File: config.mk
export PLATFORM = asap7
export DESIGN_NAME = radix6_input_commutator_flat
export DESIGN_NICKNAME = d
export VERILOG_FILES = /design/src/rtl/radix6_pkg.sv /design/src/rtl/radix6_input_commutator_if.sv /design/src/rtl/frame_bank6.sv /design/src/rtl/radix6_input_commutator.sv /design/src/flat_wrapper.sv
export SDC_FILE = /design/constraint.sdc
export NUM_CORES = 1
export LEC_CHECK = 0
export BUFFER_PORTS_ARGS = -buffer_cell BUFx2_ASAP7_75t_R
export CAP_MARGIN = 20
export CORE_ASPECT_RATIO = 1.1
export CORE_MARGIN = 1
export CORE_UTILIZATION = 61
export CORNER = BC
export CTS_CLUSTER_SIZE = 16
export DETAILED_ROUTE_END_ITERATION = 16
export HOLD_SLACK_MARGIN = 6.0
export PLACE_DENSITY = 0.79
export SETUP_SLACK_MARGIN = 5.0
export SLEW_MARGIN = 20
export SYNTH_ARGS = -nofsm -noshare
export SYNTH_HDL_FRONTEND = slang
export SYNTH_SLANG_ARGS = --single-unit
File: constraint.sdc
# times in ps, capacitances in fF
create_clock -name clk -period 590 [get_ports clk]
set_clock_uncertainty 5 [all_clocks]
set_input_delay 118 -clock clk [delete_from_list [all_inputs] [get_ports clk]]
set_output_delay 118 -clock clk [all_outputs]
set_load 1 [all_outputs]
File: src/rtl/radix6_pkg.sv
// ============================================================================
// radix6_pkg
// Shared frame geometry, triplet lane-to-slot maps and read FSM state type.
// Revision: 1.0
// ============================================================================
`default_nettype none

package radix6_pkg;

    localparam int FRAME_N   = 6;
    localparam int TRIPLET_N = 3;

    typedef logic [2:0] slot_t;

    // Lane k of the even/odd triplet reads frame slot MAP[k]
    localparam slot_t EVEN_MAP [TRIPLET_N] = '{3'd0, 3'd2, 3'd4};
    localparam slot_t ODD_MAP  [TRIPLET_N] = '{3'd1, 3'd3, 3'd5};

    typedef enum logic [1:0] {
        RD_IDLE = 2'd0,
        RD_EVEN = 2'd1,
        RD_ODD  = 2'd2
    } rd_state_t;

endpackage

`default_nettype wire

File: src/rtl/radix6_input_commutator_if.sv
// ============================================================================
// radix6_input_commutator_if
// Serial sample input and parallel triplet output bundle of the commutator.
// Revision: 1.0
// ============================================================================
`default_nettype none

interface radix6_input_commutator_if #(
    parameter int DW = 32
);
    logic          in_valid;
    logic          in_sof;
    logic [DW-1:0] in_re;
    logic [DW-1:0] in_img;
    logic          out_valid;
    logic          out_sel;
    logic          out_sof;
    logic [DW-1:0] a_re;
    logic [DW-1:0] a_img;
    logic [DW-1:0] b_re;
    logic [DW-1:0] b_img;
    logic [DW-1:0] c_re;
    logic [DW-1:0] c_img;
    logic          frame_err;

    modport master (
        output in_valid, in_sof, in_re, in_img,
        input  out_valid, out_sel, out_sof,
        input  a_re, a_img, b_re, b_img, c_re, c_img, frame_err
    );

    modport slave (
        input  in_valid, in_sof, in_re, in_img,
        output out_valid, out_sel, out_sof,
        output a_re, a_img, b_re, b_img, c_re, c_img, frame_err
    );
endinterface

`default_nettype wire

File: src/rtl/frame_bank6.sv
// ============================================================================
// frame_bank6
// Ping-pong pair of 6-slot complex buffers; one write port, 3-slot triplet read.
// Revision: 1.0
// ============================================================================
`default_nettype none

module frame_bank6
    import radix6_pkg::*;
#(
    parameter int DW = 32
) (
    input  wire logic                               clk,
    input  wire logic                               i_wr_en,
    input  wire logic                               i_wr_bank,
    input  wire slot_t                              i_wr_slot,
    input  wire logic [2*DW-1:0]                    i_wr_data,
    input  wire logic                               i_rd_bank,
    input  wire logic                               i_rd_sel,
    output logic      [TRIPLET_N-1:0][2*DW-1:0]     o_rd_data
);

    logic [2*DW-1:0] r_mem [2][FRAME_N];

    always_ff @(posedge clk) begin
        if (i_wr_en) begin
            r_mem[i_wr_bank][i_wr_slot] <= i_wr_data;
        end
    end

    for (genvar k = 0; k < TRIPLET_N; k++) begin : g_lane
        slot_t w_slot;
        assign w_slot       = i_rd_sel ? ODD_MAP[k] : EVEN_MAP[k];
        assign o_rd_data[k] = r_mem[i_rd_bank][w_slot];
    end

endmodule

`default_nettype wire

File: src/rtl/radix6_input_commutator.sv
// ============================================================================
// radix6_input_commutator
// Collects 6-sample frames and re-emits them as even/odd index triplets.
// Revision: 1.0
// ============================================================================
`default_nettype none

module radix6_input_commutator
    import radix6_pkg::*;
#(
    parameter int DW = 32
) (
    input  wire logic                 clk,
    input  wire logic                 rst,
    radix6_input_commutator_if.slave  bus
);

    slot_t                          r_wr_cnt;
    logic                           r_wr_bank;
    logic                           r_rd_bank;
    logic                           r_frame_err;
    rd_state_t                      r_state;
    rd_state_t                      w_state_nxt;
    logic                           w_load;
    logic                           w_sel;
    logic                           w_last;
    slot_t                          w_wr_slot;
    logic [TRIPLET_N-1:0][2*DW-1:0] w_rd_data;

    logic                           r_out_valid;
    logic                           r_out_sel;
    logic                           r_out_sof;
    logic [TRIPLET_N-1:0][2*DW-1:0] r_lane;

    // A sof sample always restarts the frame, so it can never complete one
    assign w_last    = bus.in_valid & ~bus.in_sof & (r_wr_cnt == slot_t'(FRAME_N - 1));
    assign w_wr_slot = bus.in_sof ? '0 : r_wr_cnt;

    frame_bank6 #(.DW(DW)) u_bank (
        .clk       (clk),
        .i_wr_en   (bus.in_valid),
        .i_wr_bank (r_wr_bank),
        .i_wr_slot (w_wr_slot),
        .i_wr_data ({bus.in_re, bus.in_img}),
        .i_rd_bank (r_rd_bank),
        .i_rd_sel  (w_sel),
        .o_rd_data (w_rd_data)
    );

    always_ff @(posedge clk or posedge rst) begin
        if (rst) begin
            r_wr_cnt    <= '0;
            r_wr_bank   <= 1'b0;
            r_rd_bank   <= 1'b0;
            r_frame_err <= 1'b0;
        end else if (bus.in_valid) begin
            if (bus.in_sof) begin
                r_wr_cnt <= slot_t'(1);
                if (r_wr_cnt != '0) begin
                    r_frame_err <= 1'b1;
                end
            end else if (w_last) begin
                r_wr_cnt  <= '0;
                r_wr_bank <= ~r_wr_bank;
                r_rd_bank <= r_wr_bank;
            end else begin
                r_wr_cnt <= r_wr_cnt + slot_t'(1);
            end
        end
    end

    always_ff @(posedge clk or posedge rst) begin
        if (rst) begin
            r_state <= RD_IDLE;
        end else begin
            r_state <= w_state_nxt;
        end
    end

    always_comb begin
        w_state_nxt = r_state;
        w_load      = 1'b0;
        w_sel       = 1'b0;
        case (r_state)
            RD_IDLE: begin
                if (w_last) begin
                    w_state_nxt = RD_EVEN;
                end
            end
            RD_EVEN: begin
                w_load      = 1'b1;
                w_state_nxt = RD_ODD;
            end
            RD_ODD: begin
                w_load      = 1'b1;
                w_sel       = 1'b1;
                w_state_nxt = w_last ? RD_EVEN : RD_IDLE;
            end
            default: w_state_nxt = RD_IDLE;
        endcase
    end

    always_ff @(posedge clk or posedge rst) begin
        if (rst) begin
            r_out_valid <= 1'b0;
            r_out_sel   <= 1'b0;
            r_out_sof   <= 1'b0;
            r_lane      <= '0;
        end else begin
            r_out_valid <= w_load;
            r_out_sof   <= w_load & ~w_sel;
            if (w_load) begin
                r_out_sel <= w_sel;
                r_lane    <= w_rd_data;
            end
        end
    end

    assign bus.out_valid = r_out_valid;
    assign bus.out_sel   = r_out_sel;
    assign bus.out_sof   = r_out_sof;
    assign bus.frame_err = r_frame_err;
    assign bus.a_re      = r_lane[0][2*DW-1:DW];
    assign bus.a_img     = r_lane[0][DW-1:0];
    assign bus.b_re      = r_lane[1][2*DW-1:DW];
    assign bus.b_img     = r_lane[1][DW-1:0];
    assign bus.c_re      = r_lane[2][2*DW-1:DW];
    assign bus.c_img     = r_lane[2][DW-1:0];

endmodule

`default_nettype wire

File: src/flat_wrapper.sv
// flat-port wrapper written by rule: the top's interface ports become plain ports
module radix6_input_commutator_flat import radix6_pkg::*;
#(
    parameter int DW = 32
)
  (clk, rst, bus_in_valid, bus_in_sof, bus_in_re, bus_in_img, bus_out_valid, bus_out_sel, bus_out_sof, bus_a_re, bus_a_img, bus_b_re, bus_b_img, bus_c_re, bus_c_img, bus_frame_err);
  radix6_input_commutator_if #(.DW(DW)) bus_i ();
  input  wire logic clk;
  input  wire logic rst;
  input wire logic [$bits(bus_i.in_valid)-1:0] bus_in_valid;
  input wire logic [$bits(bus_i.in_sof)-1:0] bus_in_sof;
  input wire logic [$bits(bus_i.in_re)-1:0] bus_in_re;
  input wire logic [$bits(bus_i.in_img)-1:0] bus_in_img;
  output wire logic [$bits(bus_i.out_valid)-1:0] bus_out_valid;
  output wire logic [$bits(bus_i.out_sel)-1:0] bus_out_sel;
  output wire logic [$bits(bus_i.out_sof)-1:0] bus_out_sof;
  output wire logic [$bits(bus_i.a_re)-1:0] bus_a_re;
  output wire logic [$bits(bus_i.a_img)-1:0] bus_a_img;
  output wire logic [$bits(bus_i.b_re)-1:0] bus_b_re;
  output wire logic [$bits(bus_i.b_img)-1:0] bus_b_img;
  output wire logic [$bits(bus_i.c_re)-1:0] bus_c_re;
  output wire logic [$bits(bus_i.c_img)-1:0] bus_c_img;
  output wire logic [$bits(bus_i.frame_err)-1:0] bus_frame_err;
  assign bus_i.in_valid = bus_in_valid;
  assign bus_i.in_sof = bus_in_sof;
  assign bus_i.in_re = bus_in_re;
  assign bus_i.in_img = bus_in_img;
  assign bus_out_valid = bus_i.out_valid;
  assign bus_out_sel = bus_i.out_sel;
  assign bus_out_sof = bus_i.out_sof;
  assign bus_a_re = bus_i.a_re;
  assign bus_a_img = bus_i.a_img;
  assign bus_b_re = bus_i.b_re;
  assign bus_b_img = bus_i.b_img;
  assign bus_c_re = bus_i.c_re;
  assign bus_c_img = bus_i.c_img;
  assign bus_frame_err = bus_i.frame_err;
  radix6_input_commutator #(.DW(DW)) u_core (.clk(clk), .rst(rst), .bus(bus_i));
endmodule
# [Yosys cells after proc, flatten, opt, wreduce, memory -nomap -nowiden]
# Memories as Yosys holds them, arrays and structs flattened.
# Index checks and enable logic that the tools add are counted.
[op_classes] bitwise_logic=10 n_addsub=1 reduce_logical=6 magnitude_cmp=5 n_eq_ne=4 n_mux=24
[op_table] op="$bmux W64 S3" count=3
[op_table] op="$mux W64" count=7
[op_table] op="$mux W384" count=1
[op_table] op="$demux W64 S3" count=1
[op_table] op="$ge A4 B4 Y1 const B" count=4
[op_table] op="$mux W3" count=3
[op_table] op="$not A3 Y4" count=2
[op_table] op="$mux W1" count=7
[op_table] op="$pmux W2 S3" count=1
[op_table] op="$reduce_and A3 Y1" count=2
[op_table] op="$lt A4 B1 Y1 const B" count=1
[op_table] op="$not A1 Y4" count=1
[op_table] op="$not A2 Y4" count=1
[op_table] op="$add A3 B1 Y3 const B" count=1
[op_table] op="$and A1 B1 Y1" count=3
[op_table] op="$eq A3 B3 Y1 const B" count=1
[op_table] op="$not A1 Y1" count=3
[op_table] op="$reduce_bool A3 Y1" count=1
[op_table] op="$eq A2 B1 Y1 const B" count=1
[op_table] op="$eq A2 B2 Y1 const B" count=1
[op_table] op="$logic_not A2 Y1" count=1
[op_table] op="$mux W2" count=1
[op_table] op="$ne A2 B1 Y1 const B" count=1
[op_table] op="$reduce_or A2 Y1" count=1
[op_table] op="$logic_and A1 B1 Y1" count=1
[word_totals] ff_bits=203 n_memories=1 ram_bits=768 word_cells=62
[memory_table] name="u_core.u_bank.r_mem" depth=2 word_bits=384 read_ports=1 rd_clocked_by_memory_dff=0 wr=1 line="frame_bank6.sv:23" source="logic [2*DW-1:0] r_mem [2][FRAME_N];"

# [Logic depth before layout (Yosys ltp)]
# Gate-level depths: netlist of the first run.
[depth] depth_word=7 depth_mapped=8 ltp_nobuf=5

# [Cells and area by module]
# A second synthesis of the first run with hierarchy kept.
[unflattened] hier_cells=4888 area_unflattened_um2=645.442
[by_module_without_submodules] mod="frame_bank6" seq_area_each_um2=223.949 cells_per_inst=4027 n_inst=1 area_per_inst_um2=518.684
[by_module_without_submodules] mod="radix6_input_commutator" seq_area_each_um2=76.953 cells_per_inst=861 n_inst=1 area_per_inst_um2=126.759

# [Least setup slack after synthesis of the first run]
# No wires, ideal clock.
[synth_path] kind="in2reg" start="input bus_in_sof" end="memory u_core.u_bank.r_mem[1][235] (netlist name)" cell_stages=6 n_path_buf=3 setup_time_ps=15.2 slack_ps=336.2 required_ps=569.8 t_arrival_ps=233.6 cell_sequence="BUFx6f > NOR2x2 > AND5x2 > BUFx4f > BUFx3 > AO21x1"
[synth_via] elab_chain_cells=7 elab_cells_between_ends=8 cone_classes="order compare: 2; mux: 4; bitwise: 1; reduce/logical: 1"
[synth_lines] item="start, declared" line="flat_wrapper.sv:11" source="input wire logic [$bits(bus_i.in_sof)-1:0] bus_in_sof;"
[synth_lines] item="$mux W3 *" line="radix6_input_commutator.sv:37" source="assign w_wr_slot = bus.in_sof ? '0 : r_wr_cnt;"
[synth_lines] item="$not A3 Y4 (not written as such) *" line="frame_bank6.sv:27" source="r_mem[i_wr_bank][i_wr_slot] <= i_wr_data;"
[synth_lines] item="$ge A4 B4 Y1 (not written as such) or $lt A4 B1 Y1 (tied branches)" line="frame_bank6.sv:27"
[synth_lines] item="$logic_and A1 B1 Y1 (not written as such)" line="frame_bank6.sv:27"
[synth_lines] item="$mux W64 (not written as such)" line="frame_bank6.sv:27"
[synth_lines] item="$demux W64 S3 *" line="frame_bank6.sv:27"
[synth_lines] item="$mux W384 (not written as such) *" line="frame_bank6.sv:27"
[synth_lines] item="end, declared" line="frame_bank6.sv:23"
# Every way passes the cells marked *; elsewhere a longest branch is shown, timed or not.

# [Final worst setup path of the first run]
[layout_path] start="register u_core.r_state[0]" end="register u_core.r_lane (netlist bit u_core.bus.a_re[9])"
[layout_via] elab_chain_cells=7 elab_cells_between_ends=10 cone_classes="eq/ne: 2; mux: 6; bitwise: 1; reduce/logical: 1"
[layout_lines] item="start, declared" line="radix6_input_commutator.sv:22" source="rd_state_t r_state;"
[layout_lines] item="start signal, assigned" line="radix6_input_commutator.sv:76" source="r_state <= w_state_nxt;"
[layout_lines] item="$eq A2 B2 Y1" line="radix6_input_commutator.sv:84" source="case (r_state)"
[layout_lines] item="$mux W1" line="radix6_input_commutator.sv:84"
[layout_lines] item="$mux W1" line="frame_bank6.sv:33" source="assign w_slot = i_rd_sel ? ODD_MAP[k] : EVEN_MAP[k];"
[layout_lines] item="$not A1 Y4 (not written as such)" line="frame_bank6.sv:34" source="assign o_rd_data[k] = r_mem[i_rd_bank][w_slot];"
[layout_lines] item="$bmux W64 S3" line="frame_bank6.sv:34"
[layout_lines] item="$mux W64 (not written as such) (2 in a row)" line="frame_bank6.sv:34"
[layout_lines] item="end signal, assigned" line="radix6_input_commutator.sv:114" source="r_lane <= w_rd_data;"
[layout_lines] item="end, declared" line="radix6_input_commutator.sv:33" source="logic [TRIPLET_N-1:0][2*DW-1:0] r_lane;"
# Several ways; a longest one is shown, not always the timed one. The select of a mux whose other input is x is not followed.
# A chain may end at the register's enable or synchronous reset.

==> flow_metrics.py, run 1 <==
metrics = {
    "power": {
        "powerDensity_mw_per_mm2": 17100,
        "power.leakage_uw": 0.375,
        "p_total_uw": 11200,
        "ir_worst_vdd_uv": 6280,
    },
    "layout": {
        "multi_input_area_um2": 266,
        "num_antenna_cells": 0,
        "drive_above_1_share_pct": 22.6,
        "final_cell_mix": "AO21x1 (991), DFFHQNx1 (768), NOR2x1 (641)",
        "fill_cells": 5163,
        "final_nets": 4684,
        "final_common_cell": "AO21x1",
        "utilization_pct": 64.7,
        "area_growth_pct": 5.03,
        "seq_area_um2": 301,
    },
    "grt": {
        "grt_max_degree": 250,
        "grt-ovfl-total": 0,
        "grt_pass1_vias": 35100,
        "grt_pass1_wl_mm": 19.4,
        "track_usage_pct": 13.1,
    },
    "synth": {
        "synth_xor_area_share_pct": 0.0258,
        "synth_area_leaders": "DFFHQNx1 (36%), AO21x1 (14%), DFFASRHQNx1 (12%), NOR2x1 (9.0%), AND2x2 (5.6%)",
        "ys_types": 36,
        "synthSimpleGateAreaFrac_pct": 18.0,
        "syn_avg_cell_area_um2": 0.141,
        "synth_top_cell_area_share_pct": 36.1,
        "synth_compound_gate_area_share_pct": 24.8,
        "synth_comb_area_leader": "compound AO/OA/AOI/OAI gates",
        "synth-adder-area-share_pct": 0.0211,
        "yosys_warnings": 1,
        "syn_area_um2": 621,
        "synth_seq_cells": 971,
        "yosys.area.top_type": "DFFHQNx1",
        "yosysSeqAreaShare_pct": 48.5,
        "netlist_instances": 4418,
    },
    "critical_path": {
        "required_ps": 646,
        "reg2reg_slack_ps": 133,
        "r2r_cells": 5,
        "critPathTopFamily": "flip-flops",
        "cp_data_arrival_time_ps": 513,
        "critical_path_buf_inv_count": 2,
        "r2r-end": "u_core.bus.a_re[9]",
        "worstPathCellList": "NOR2x2 > NOR2x2 > BUFx3 > BUFx6f > AOI221x1",
        "cp.depth": 5,
        "path_max_fanout": 91,
        "critPathLaunch": "u_core.r_state[0]",
        "cp_slowest_cell": "DFFASRHQNx1",
        "critPathMaxStageDelay_ps": 122,
        "critical_path_class": "flop to flop",
        "crit_path_end": "u_core.bus.a_re[9]",
        "r2r-start": "u_core.r_state[0]",
        "start_kind": "flop",
        "worstSetupEndpointType": "flop",
        "cpMostUsedCell": "NOR2x2",
    },
    "timing": {
        "fmax_mhz": 2190,
        "slew_violations": 0,
        "tns_ps": 0,
        "period_share_pct": 77.4,
        "setup_viol": 0,
        "hold_viol": 0,
        "holdWs_ps": 33.2,
        "worstMarginPinSlew_ps": 247,
        "fin_crit_ps": 457,
        "maxSlewHeadroom_pct": 22.9,
        "rsz0062_at_grt": "false",
    },
    "place": {
        "place_congestion": 0.555,
        "io_buffers": 263,
        "hpwlAfterDp_mm": 7.49,
    },
    "job": {
        "drv_cap": 0,
    },
    "drt": {
        "ant_nets": 0,
        "dr.pass1.iters": 4,
        "routed_wl_mm": 12.8,
        "dr_wl_m4_mm": 1.37,
        "post-route-drc-count": 0,
        "m2_length_mm": 4.79,
        "vias_per_cell": 7.88,
        "wl_m3_mm": 6.42,
        "drtIter0Drc": 800,
        "wl_per_cell_um": 2.58,
        "vias": 39200,
    },
    "clock_tree": {
        "clock_path_buffers": 3,
        "cts_made_buffers": 70,
        "cts-root-buf": "BUFx8",
        "cts_resized": 0,
        "clock_latency_ps": 78,
        "cts_sinks": 971,
        "htreeDepth": 3,
        "cts_setup_buffers": 0,
        "clk_pin_slew_ps": 11,
        "tritoncts": "done",
        "hold_buffers": 0,
    },
    "die": {
        "initial_utilization_pct": 61.6,
        "dieWidth_um": 32.4,
        "die_area_mm2": 0.00115,
        "dieHeight_um": 35.5,
        "num_rows": 123,
        "fp.coreArea_mm2": 0.00101,
        "pin_count": 264,
    },
    "worst_hold_path": {
        "hold_class": "flop to flop",
    },
    "outcome": {
        "status": "finished clean",
    },
}
[worst min path at each step]
stage / startpoint / to / slack [ps] / cells after the start
2_1_floorplan: u_core.bus.frame_err / u_core.bus.frame_err / 31 / 1
3_3_place_gp: u_core.bus.frame_err / u_core.bus.frame_err / 32 / 1
3_5_place_dp: u_core.bus.frame_err / u_core.bus.frame_err / 32 / 1
4_1_cts: u_core.bus.frame_err / u_core.bus.frame_err / 33 / 1
5_1_grt: u_core.bus.frame_err / u_core.bus.frame_err / 34 / 1
6_report: u_core.bus.frame_err / u_core.bus.frame_err / 33 / 1
[flip-flops by register name, summed over array words and instances, names as in the netlist, 2 cells and up]
signal / cells
u_core.u_bank.r_mem: 768
u_core.bus.b_img: 32
u_core.r_state: 2
u_core.r_wr_cnt: 3
u_core.bus.c_img: 32
u_core.bus.b_re: 32
u_core.bus.a_img: 32
u_core.bus.a_re: 32
u_core.bus.c_re: 32
[cells in the mapped netlist]
cell and instances:
BUFx3 78, OA21x2 26, AND3x1 13, AO33x2 11, AND5x2 4, BUFx5 1, OAI21x1 4, AO21x1 991
TIEHIx1 1, OA211x2 81, AO221x1 4, DFFASRHQNx1 203, XNOR2x2 1, INVx3 2, AOI22x1 24, AO21x2 56
AND4x1 7, NOR2x1 642, BUFx6f 51, BUFx4f 19, AND3x2 1, BUFx12f 30, BUFx2 225, AOI21x1 169
AND2x4 4, OR3x1 60, DFFHQNx1 768, AND2x2 397, NOR2x2 3, NAND2x1 128, INVx2 3, AO22x1 1
AOI221x1 115, INVx1 291, OR2x2 3, MAJx2 1
[layer usage]
| layer | share of wire, % | GRT usage, % | vias to the layer above |
|---|---|---|---|
| M6 | 0 | 0 | 0 |
| M4 | 11 | 2.16 | 275 |
| M1 | - | - | 14800 |
| M7 | 0 | 0 | - |
| M2 | 37 | 32.0 | 21800 |
| M5 | 2.0 | 2.16 | 0 |
| M3 | 50 | 27.7 | 2417 |
[power breakdown]
group | internal (uW) | total, uW | switching [uW]
combinational | 2060 | 3690 | 1630
sequential | 4500 | 5360 | 853
clock | 1190 | 2120 | 928
total | 7760 | 11200 | 3410
[metrics by stage]
stage / setup WS, ps / instance area (um2) / instances
after floorplan: 82.9 / 630 / 4620
after global placement: 154 / 624 / 4850
after detailed placement: 150 / 624 / 4850
after CTS: 142 / 651 / 4975
after global routing: 120 / 652 / 4977
final: 133 / 652 / 4977
[worst reg2reg max path: stages, from the launching register on]
cell and delay [ps]:
DFFASRHQNx1 122, NOR2x2 91, NOR2x2 23, BUFx3 45, BUFx6f 55, AOI221x1 100
[logic make-up after synthesis]
kind of cell | count (synthesis)
other cells | 1
fa+ha+maj | 1
compound gates | 1482
flops | 971
xor+xnor | 1
buf+inv | 700
simple gates | 1262
[cell type report]
cell class / instances / share of cell area [%]
Clock buffer: 122 / 4.01
Clock inverter: 3 / 0.130
Inverter: 296 / 2.02
Multi-Input combinational cell: 2746 / 40.8
Sequential cell: 971 / 46.1
Tap cell: 308 / 1.38
Tie cell: 203 / 1.36
Timing Repair Buffer: 328 / 4.13
(Power assumes the default switching activity.)
==> inputs of run 2 (changes only) <==
--- a/config.mk
+++ b/config.mk
@@ -9,12 +9,12 @@
 export CAP_MARGIN = 20
 export CORE_ASPECT_RATIO = 1.1
 export CORE_MARGIN = 1
-export CORE_UTILIZATION = 61
+export CORE_UTILIZATION = 55
 export CORNER = BC
 export CTS_CLUSTER_SIZE = 16
 export DETAILED_ROUTE_END_ITERATION = 16
 export HOLD_SLACK_MARGIN = 6.0
-export PLACE_DENSITY = 0.79
+export PLACE_DENSITY = 0.75
 export SETUP_SLACK_MARGIN = 5.0
 export SLEW_MARGIN = 20
 export SYNTH_ARGS = -nofsm -noshare
==> constraint.sdc (replaced) <==
# times in ps, capacitances in fF
create_clock -name clk -period 405 [get_ports clk]
set_clock_uncertainty 5 [all_clocks]
set_input_delay 81 -clock clk [delete_from_list [all_inputs] [get_ports clk]]
set_output_delay 81 -clock clk [all_outputs]
set_load 1 [all_outputs]
==> run 2 against run 1 <==
Non-clock buffer count rose by 42. Power rose by 45%. First-iteration DRC count rose by 12%. Hold slack got worse by 12 ps. Via count rose by 0.29%. Setup slack got worse by 79 ps. Sequential cell count did not move. Highest routed layer unchanged.
==> flow_metrics.py, run 2 (same netlist as run 1, synthesis figures left out) <==
metrics = {
    "outcome": {
        "status": "finished clean",
    },
    "critical_path": {
        "critical_path_class": "flop to flop",
        "cpMostUsedCell": "BUFx6f",
        "critPathTopFamily": "buffers and inverters",
        "worstPathCellList": "INVx11 > BUFx6f > BUFx6f > NAND2x1 > OA211x2 > AO221x1",
        "r2r-end": "u_core.bus.c_img[20]",
        "r2r-start": "u_core.r_rd_bank",
        "reg2reg_slack_ps": 54,
        "critical_path_buf_inv_count": 3,
        "critPathMaxStageDelay_ps": 96,
        "critPathLaunch": "u_core.r_rd_bank",
        "cp_data_arrival_time_ps": 405,
        "required_ps": 460,
        "worstSetupEndpointType": "flop",
        "start_kind": "flop",
        "path_max_fanout": 115,
        "cp_slowest_cell": "DFFASRHQNx1",
        "r2r_cells": 6,
    },
    "layout": {
        "instances_no_fill": 5035,
        "final_common_cell": "AO21x1",
        "fill_cells": 5660,
        "drive_above_1_share_pct": 23.3,
        "num_antenna_cells": 0,
        "utilization_pct": 58.5,
        "final_cell_mix": "AO21x1 (991), DFFHQNx1 (768), NOR2x1 (641)",
        "largest_reg_flops": 768,
        "final_nets": 4726,
        "largest_register": "u_core.u_bank.r_mem",
        "multi_input_area_um2": 266,
        "area_growth_pct": 5.80,
        "seq_area_um2": 301,
    },
    "clock_tree": {
        "clk_pin_slew_ps": 13,
        "hold_buffers": 0,
        "cts-root-buf": "BUFx8",
        "tritoncts": "done",
        "cts_resized": 0,
        "htreeDepth": 3,
        "cts_sinks": 971,
        "clock_path_buffers": 3,
        "cts_made_buffers": 70,
        "clock_latency_ps": 78,
        "cts_setup_buffers": 0,
    },
    "timing": {
        "maxSlewHeadroom_pct": 12.7,
        "hold_viol": 0,
        "fin_crit_ps": 351,
        "fmax_mhz": 2850,
        "worstMarginPinSlew_ps": 279,
        "slew_violations": 0,
        "period_share_pct": 86.6,
        "rsz0062_at_grt": "false",
        "setup_viol": 0,
        "holdWs_ps": 20.9,
        "tns_ps": 0,
    },
    "drt": {
        "post-route-drc-count": 0,
        "ant_nets": 0,
        "dr_wl_m4_mm": 1.26,
        "vias_per_cell": 7.81,
        "drtIter0Drc": 894,
        "routed_wl_mm": 13.0,
        "wl_m3_mm": 6.50,
        "m2_length_mm": 5.01,
        "wl_per_cell_um": 2.59,
        "dr.pass1.iters": 5,
        "vias": 39300,
    },
    "job": {
        "drv_cap": 0,
    },
    "place": {
        "place_congestion": 0.559,
        "io_buffers": 263,
        "dpl.cell_count": 4911,
        "hpwlAfterDp_mm": 8.06,
    },
    "grt": {
        "grt_pass1_vias": 35400,
        "grt_max_degree": 116,
        "grt-ovfl-total": 0,
        "track_usage_pct": 12.1,
        "grt_pass1_wl_mm": 19.7,
    },
    "power": {
        "sw_frac_of_total_pct": 30.4,
        "powerDensity_mw_per_mm2": 24700,
        "power.leakage_uw": 0.381,
        "power_frac_clock_pct": 18.7,
        "switching_power_uw": 4930,
        "ir_worst_vdd_uv": 9470,
        "seq_power_share_pct": 48.1,
        "pwr-share-comb_pct": 33.1,
        "p_int_uw": 11300,
    },
    "worst_hold_path": {
        "hold_class": "primary input to asynchronous set/reset pin",
    },
    "die": {
        "fp.coreArea_mm2": 0.00112,
        "dieWidth_um": 34.0,
        "dieHeight_um": 37.2,
        "die_area_mm2": 0.00127,
        "num_rows": 130,
        "initial_utilization_pct": 55.3,
        "pin_count": 264,
    },
}
[run 2: changes by cell type in the layout (fill, tap and decap cells not counted)]
| cell | before | now |
|---|---|---|
| BUFx3 | 36 | 55 |
| BUFx16f | 68 | 65 |
| BUFx6f | 27 | 50 |
| BUFx2 | 310 | 312 |
| BUFx24 | 0 | 2 |
| CKINVDCx12 | 2 | 0 |
| INVx3 | 2 | 1 |
[run 2: how the worst max path moves through the flow]
stage                                 to  cells after the start  slack (ps)
global placement    u_core.bus.c_img[18]                      6          81
floorplan            u_core.bus.a_img[0]                      1         132
CTS                 u_core.bus.c_img[20]                      6          73
finish              u_core.bus.c_img[20]                      6          54
global route        u_core.bus.c_img[20]                      6          46
detailed placement  u_core.bus.c_img[20]                      6          77
[run 2: final cells by class]
| cell class | count | area share (%) |
|---|---|---|
| inverter | 296 | 2.01 |
| tie | 203 | 1.35 |
| timing repair buffer | 370 | 4.88 |
| sequential | 971 | 45.8 |
| clock buffer | 123 | 3.98 |
| tap | 326 | 1.45 |
| multi-input combinational | 2746 | 40.5 |
[run 2: routing by layer]
metal / part of all wire (%) / vias to the layer above / track usage (%)
M5: 2.1 / 0 / 2.05
M6: 0 / 0 / 0
M3: 50 / 2205 / 25.4
M4: 9.7 / 273 / 2.35
M7: 0 / - / 0
M1: - / 14800 / -
M2: 38 / 22000 / 29.0
[run 2: per-stage QoR]
step	setup slack (ps)	total power, uW	instance area [um2]
floorplan	132	12400	630
finish	54.5	16200	657
CTS	73.5	16200	657
global route	46.4	16700	657
detailed placement	77.4	13300	630
global placement	80.6	13200	630
[run 2: power groups by stage]
stage          clock [uW]  combinational (uW)  sequential (uW)
4_1_cts              3050                5370             7800
3_5_place_dp            0                5350             7900
2_1_floorplan           0                4690             7740
5_1_grt              3150                5630             7890
6_report             3040                5370             7800
3_3_place_gp            0                5300             7900
==> inputs of run 3 (changes only) <==
--- a/config.mk
+++ b/config.mk
@@ -7,14 +7,15 @@
 export LEC_CHECK = 0
 export BUFFER_PORTS_ARGS = -buffer_cell BUFx2_ASAP7_75t_R
 export CAP_MARGIN = 20
-export CORE_ASPECT_RATIO = 1.1
-export CORE_MARGIN = 1
+export CORE_ASPECT_RATIO = 1.2
+export CORE_MARGIN = 1.5
 export CORE_UTILIZATION = 55
 export CORNER = BC
 export CTS_CLUSTER_SIZE = 16
 export DETAILED_ROUTE_END_ITERATION = 16
 export HOLD_SLACK_MARGIN = 6.0
 export PLACE_DENSITY = 0.75
+export RECOVER_POWER = 50
 export SETUP_SLACK_MARGIN = 5.0
 export SLEW_MARGIN = 20
 export SYNTH_ARGS = -nofsm -noshare
==> run 3 against run 2 <==
The flow now finishes with violations (capacitance limit, slew limit). Wire length grew 1.7%. Setup slack improved by 18 ps. Non-clock buffer count grew 9. Sequential power is essentially flat. Power about the same. Fmax is 5.5% higher. Register-to-register slack improved by 18 ps. Clock power about the same. Sequential share of layout area increased by 0.20 points. Critical endpoint is now u_core.u_bank.r_mem[1][143]. Highest routed layer unchanged.
==> flow_metrics.py, run 3 (same netlist as run 1, synthesis figures left out) <==
metrics = {
    "layout": {
        "drive_above_1_share_pct": 23.0,
        "final_cell_mix": "AO21x1 (991), DFFHQNx1 (768), NOR2x1 (642)",
        "final_nets": 4735,
        "instances_no_fill": 5051,
        "multi_input_area_um2": 265,
        "num_antenna_cells": 0,
        "largest_reg_flops": 768,
        "largest_register": "u_core.u_bank.r_mem",
        "final_common_cell": "AO21x1",
        "final_area_um2": 654,
        "fill_cells": 5766,
        "area_growth_pct": 5.34,
        "seq_area_um2": 301,
    },
    "worst_hold_path": {
        "hold_class": "primary input to flop",
        "hold_end": "u_core.u_bank.r_mem[1][44]",
        "whs_path_depth": 2,
        "holdCritStartpoint": "bus_in_re[12]",
    },
    "drt": {
        "post-route-drc-count": 0,
        "vias": 39300,
        "dr.pass1.iters": 4,
        "vias_per_cell": 7.77,
        "drtIter0Drc": 968,
        "routed_wl_mm": 13.3,
        "wl_per_cell_um": 2.63,
        "ant_nets": 0,
    },
    "die": {
        "num_rows": 135,
        "pin_count": 264,
        "fp.coreArea_mm2": 0.00112,
        "initial_utilization_pct": 55.6,
        "die_area_mm2": 0.00134,
        "dieWidth_um": 33.7,
        "dieHeight_um": 39.8,
    },
    "timing": {
        "setup_viol": 0,
        "fin_crit_ps": 332,
        "maxSlewHeadroom_pct": -36.9,
        "period_share_pct": 82.1,
        "slew_violations": 51,
        "worstMarginPinSlew_ps": 438,
        "setup_ws_ps": 72.7,
        "tns_ps": 0,
        "hold_viol": 0,
        "fmax_mhz": 3010,
        "rsz0062_at_grt": "false",
    },
    "place": {
        "dpl.cell_count": 4932,
        "dp_slack_ps": 97.2,
        "placed_cell_area_um2": 631,
        "place_congestion": 0.550,
        "hpwlAfterDp_mm": 8.25,
        "io_buffers": 263,
    },
    "critical_path": {
        "cp_data_arrival_time_ps": 398,
        "critical_path_class": "flop to flop",
        "reg2reg_slack_ps": 73,
        "required_ps": 470,
        "r2r-start": "u_core.r_wr_cnt[0]",
        "path_max_fanout": 30,
        "r2r-end": "u_core.u_bank.r_mem[1][143]",
        "r2r_cells": 5,
        "start_kind": "flop",
        "worstSetupEndpointType": "flop",
    },
    "power": {
        "powerDensity_mw_per_mm2": 24800,
        "p_total_uw": 16200,
        "power.leakage_uw": 0.376,
        "ir_worst_vdd_uv": 8920,
    },
    "clock_tree": {
        "clock_path_buffers": 3,
        "cts-root-buf": "BUFx8",
        "htreeDepth": 3,
        "tritoncts": "done",
        "clock_latency_ps": 80,
        "hold_buffers": 0,
        "clk_pin_slew_ps": 15,
        "cts_made_buffers": 70,
        "cts_sinks": 971,
        "cts_resized": 0,
        "cts_setup_buffers": 0,
    },
    "outcome": {
        "violations": "capacitance limit, slew limit",
        "status": "finished with violations",
    },
    "job": {
        "drv_cap": 1,
    },
    "grt": {
        "track_usage_pct": 11.6,
        "grt_util_m4_pct": 2.11,
        "grt-ovfl-total": 0,
        "m2_usage_pct": 27.4,
        "grt_max_degree": 138,
        "busiest_layer": "M2",
        "grt_pass1_wl_mm": 20.1,
        "grt_pass1_vias": 35700,
        "grt_use_m3_pct": 24.9,
    },
}
## run 3: cell count changes in the layout (fill, tap and decap cells not counted), moves of 5 or more
cell / previous run / this run
AND4x1: 1 / 6
BUFx3: 55 / 41
BUFx6f: 50 / 25
AND4x2: 6 / 1
BUFx2: 312 / 352
## run 3: area by class of cell
cell class | count | share of cell area, %
inverters | 296 | 2.01
repair buffers | 379 | 4.63
clock buffers | 113 | 3.83
flip-flops and latches | 971 | 46.0
well taps | 338 | 1.51
clock inverters | 5 | 0.103
multi-input cells | 2746 | 40.6
tie cells | 203 | 1.36
## run 3: how the worst max path moves through the flow
stage	startpoint	to	slack (ps)	cells past startpoint
after floorplan	rst	u_core.bus.a_img[0]	132	1
after global placement	u_core.r_state[0]	u_core.bus.c_img[19]	97	4
after detailed placement	u_core.r_state[0]	u_core.bus.c_img[19]	97	4
after CTS	u_core.r_state[0]	u_core.bus.c_img[19]	88	4
after global routing	u_core.r_wr_cnt[0]	u_core.u_bank.r_mem[1][142]	68	5
final	u_core.r_wr_cnt[0]	u_core.u_bank.r_mem[1][143]	73	5
## run 3: routing by layer
metal,part of all wire [%],wire (um)
M7,0,0
M6,0,0
M3,50,6690
M2,39,5140
M5,2.0,265
M4,8.8,1170
## run 3: per-stage QoR
| stage | hold slack, ps | utilization, % |
|---|---|---|
| 2_1_floorplan | 30.9 | - |
| 3_3_place_gp | 36.2 | 56.5 |
| 3_5_place_dp | 35.9 | 56.5 |
| 4_1_cts | 12.3 | 58.8 |
| 5_1_grt | 17.6 | 58.6 |
| 6_report | 23.9 | 58.6 |
## run 3: power by group
part | switching [uW] | internal, uW | leakage [uW]
sequential | 1260 | 6560 | 0.134
combinational | 2360 | 3000 | 0.218
clock | 1350 | 1680 | 0.0246
total | 4970 | 11200 | 0.376
## run 3: critical path, cell delays in order (launching register included)
cell and delay (ps):
DFFASRHQNx1 60, INVx1 31, AND5x1 97, BUFx2 63, NOR2x1 19, AO21x1 19
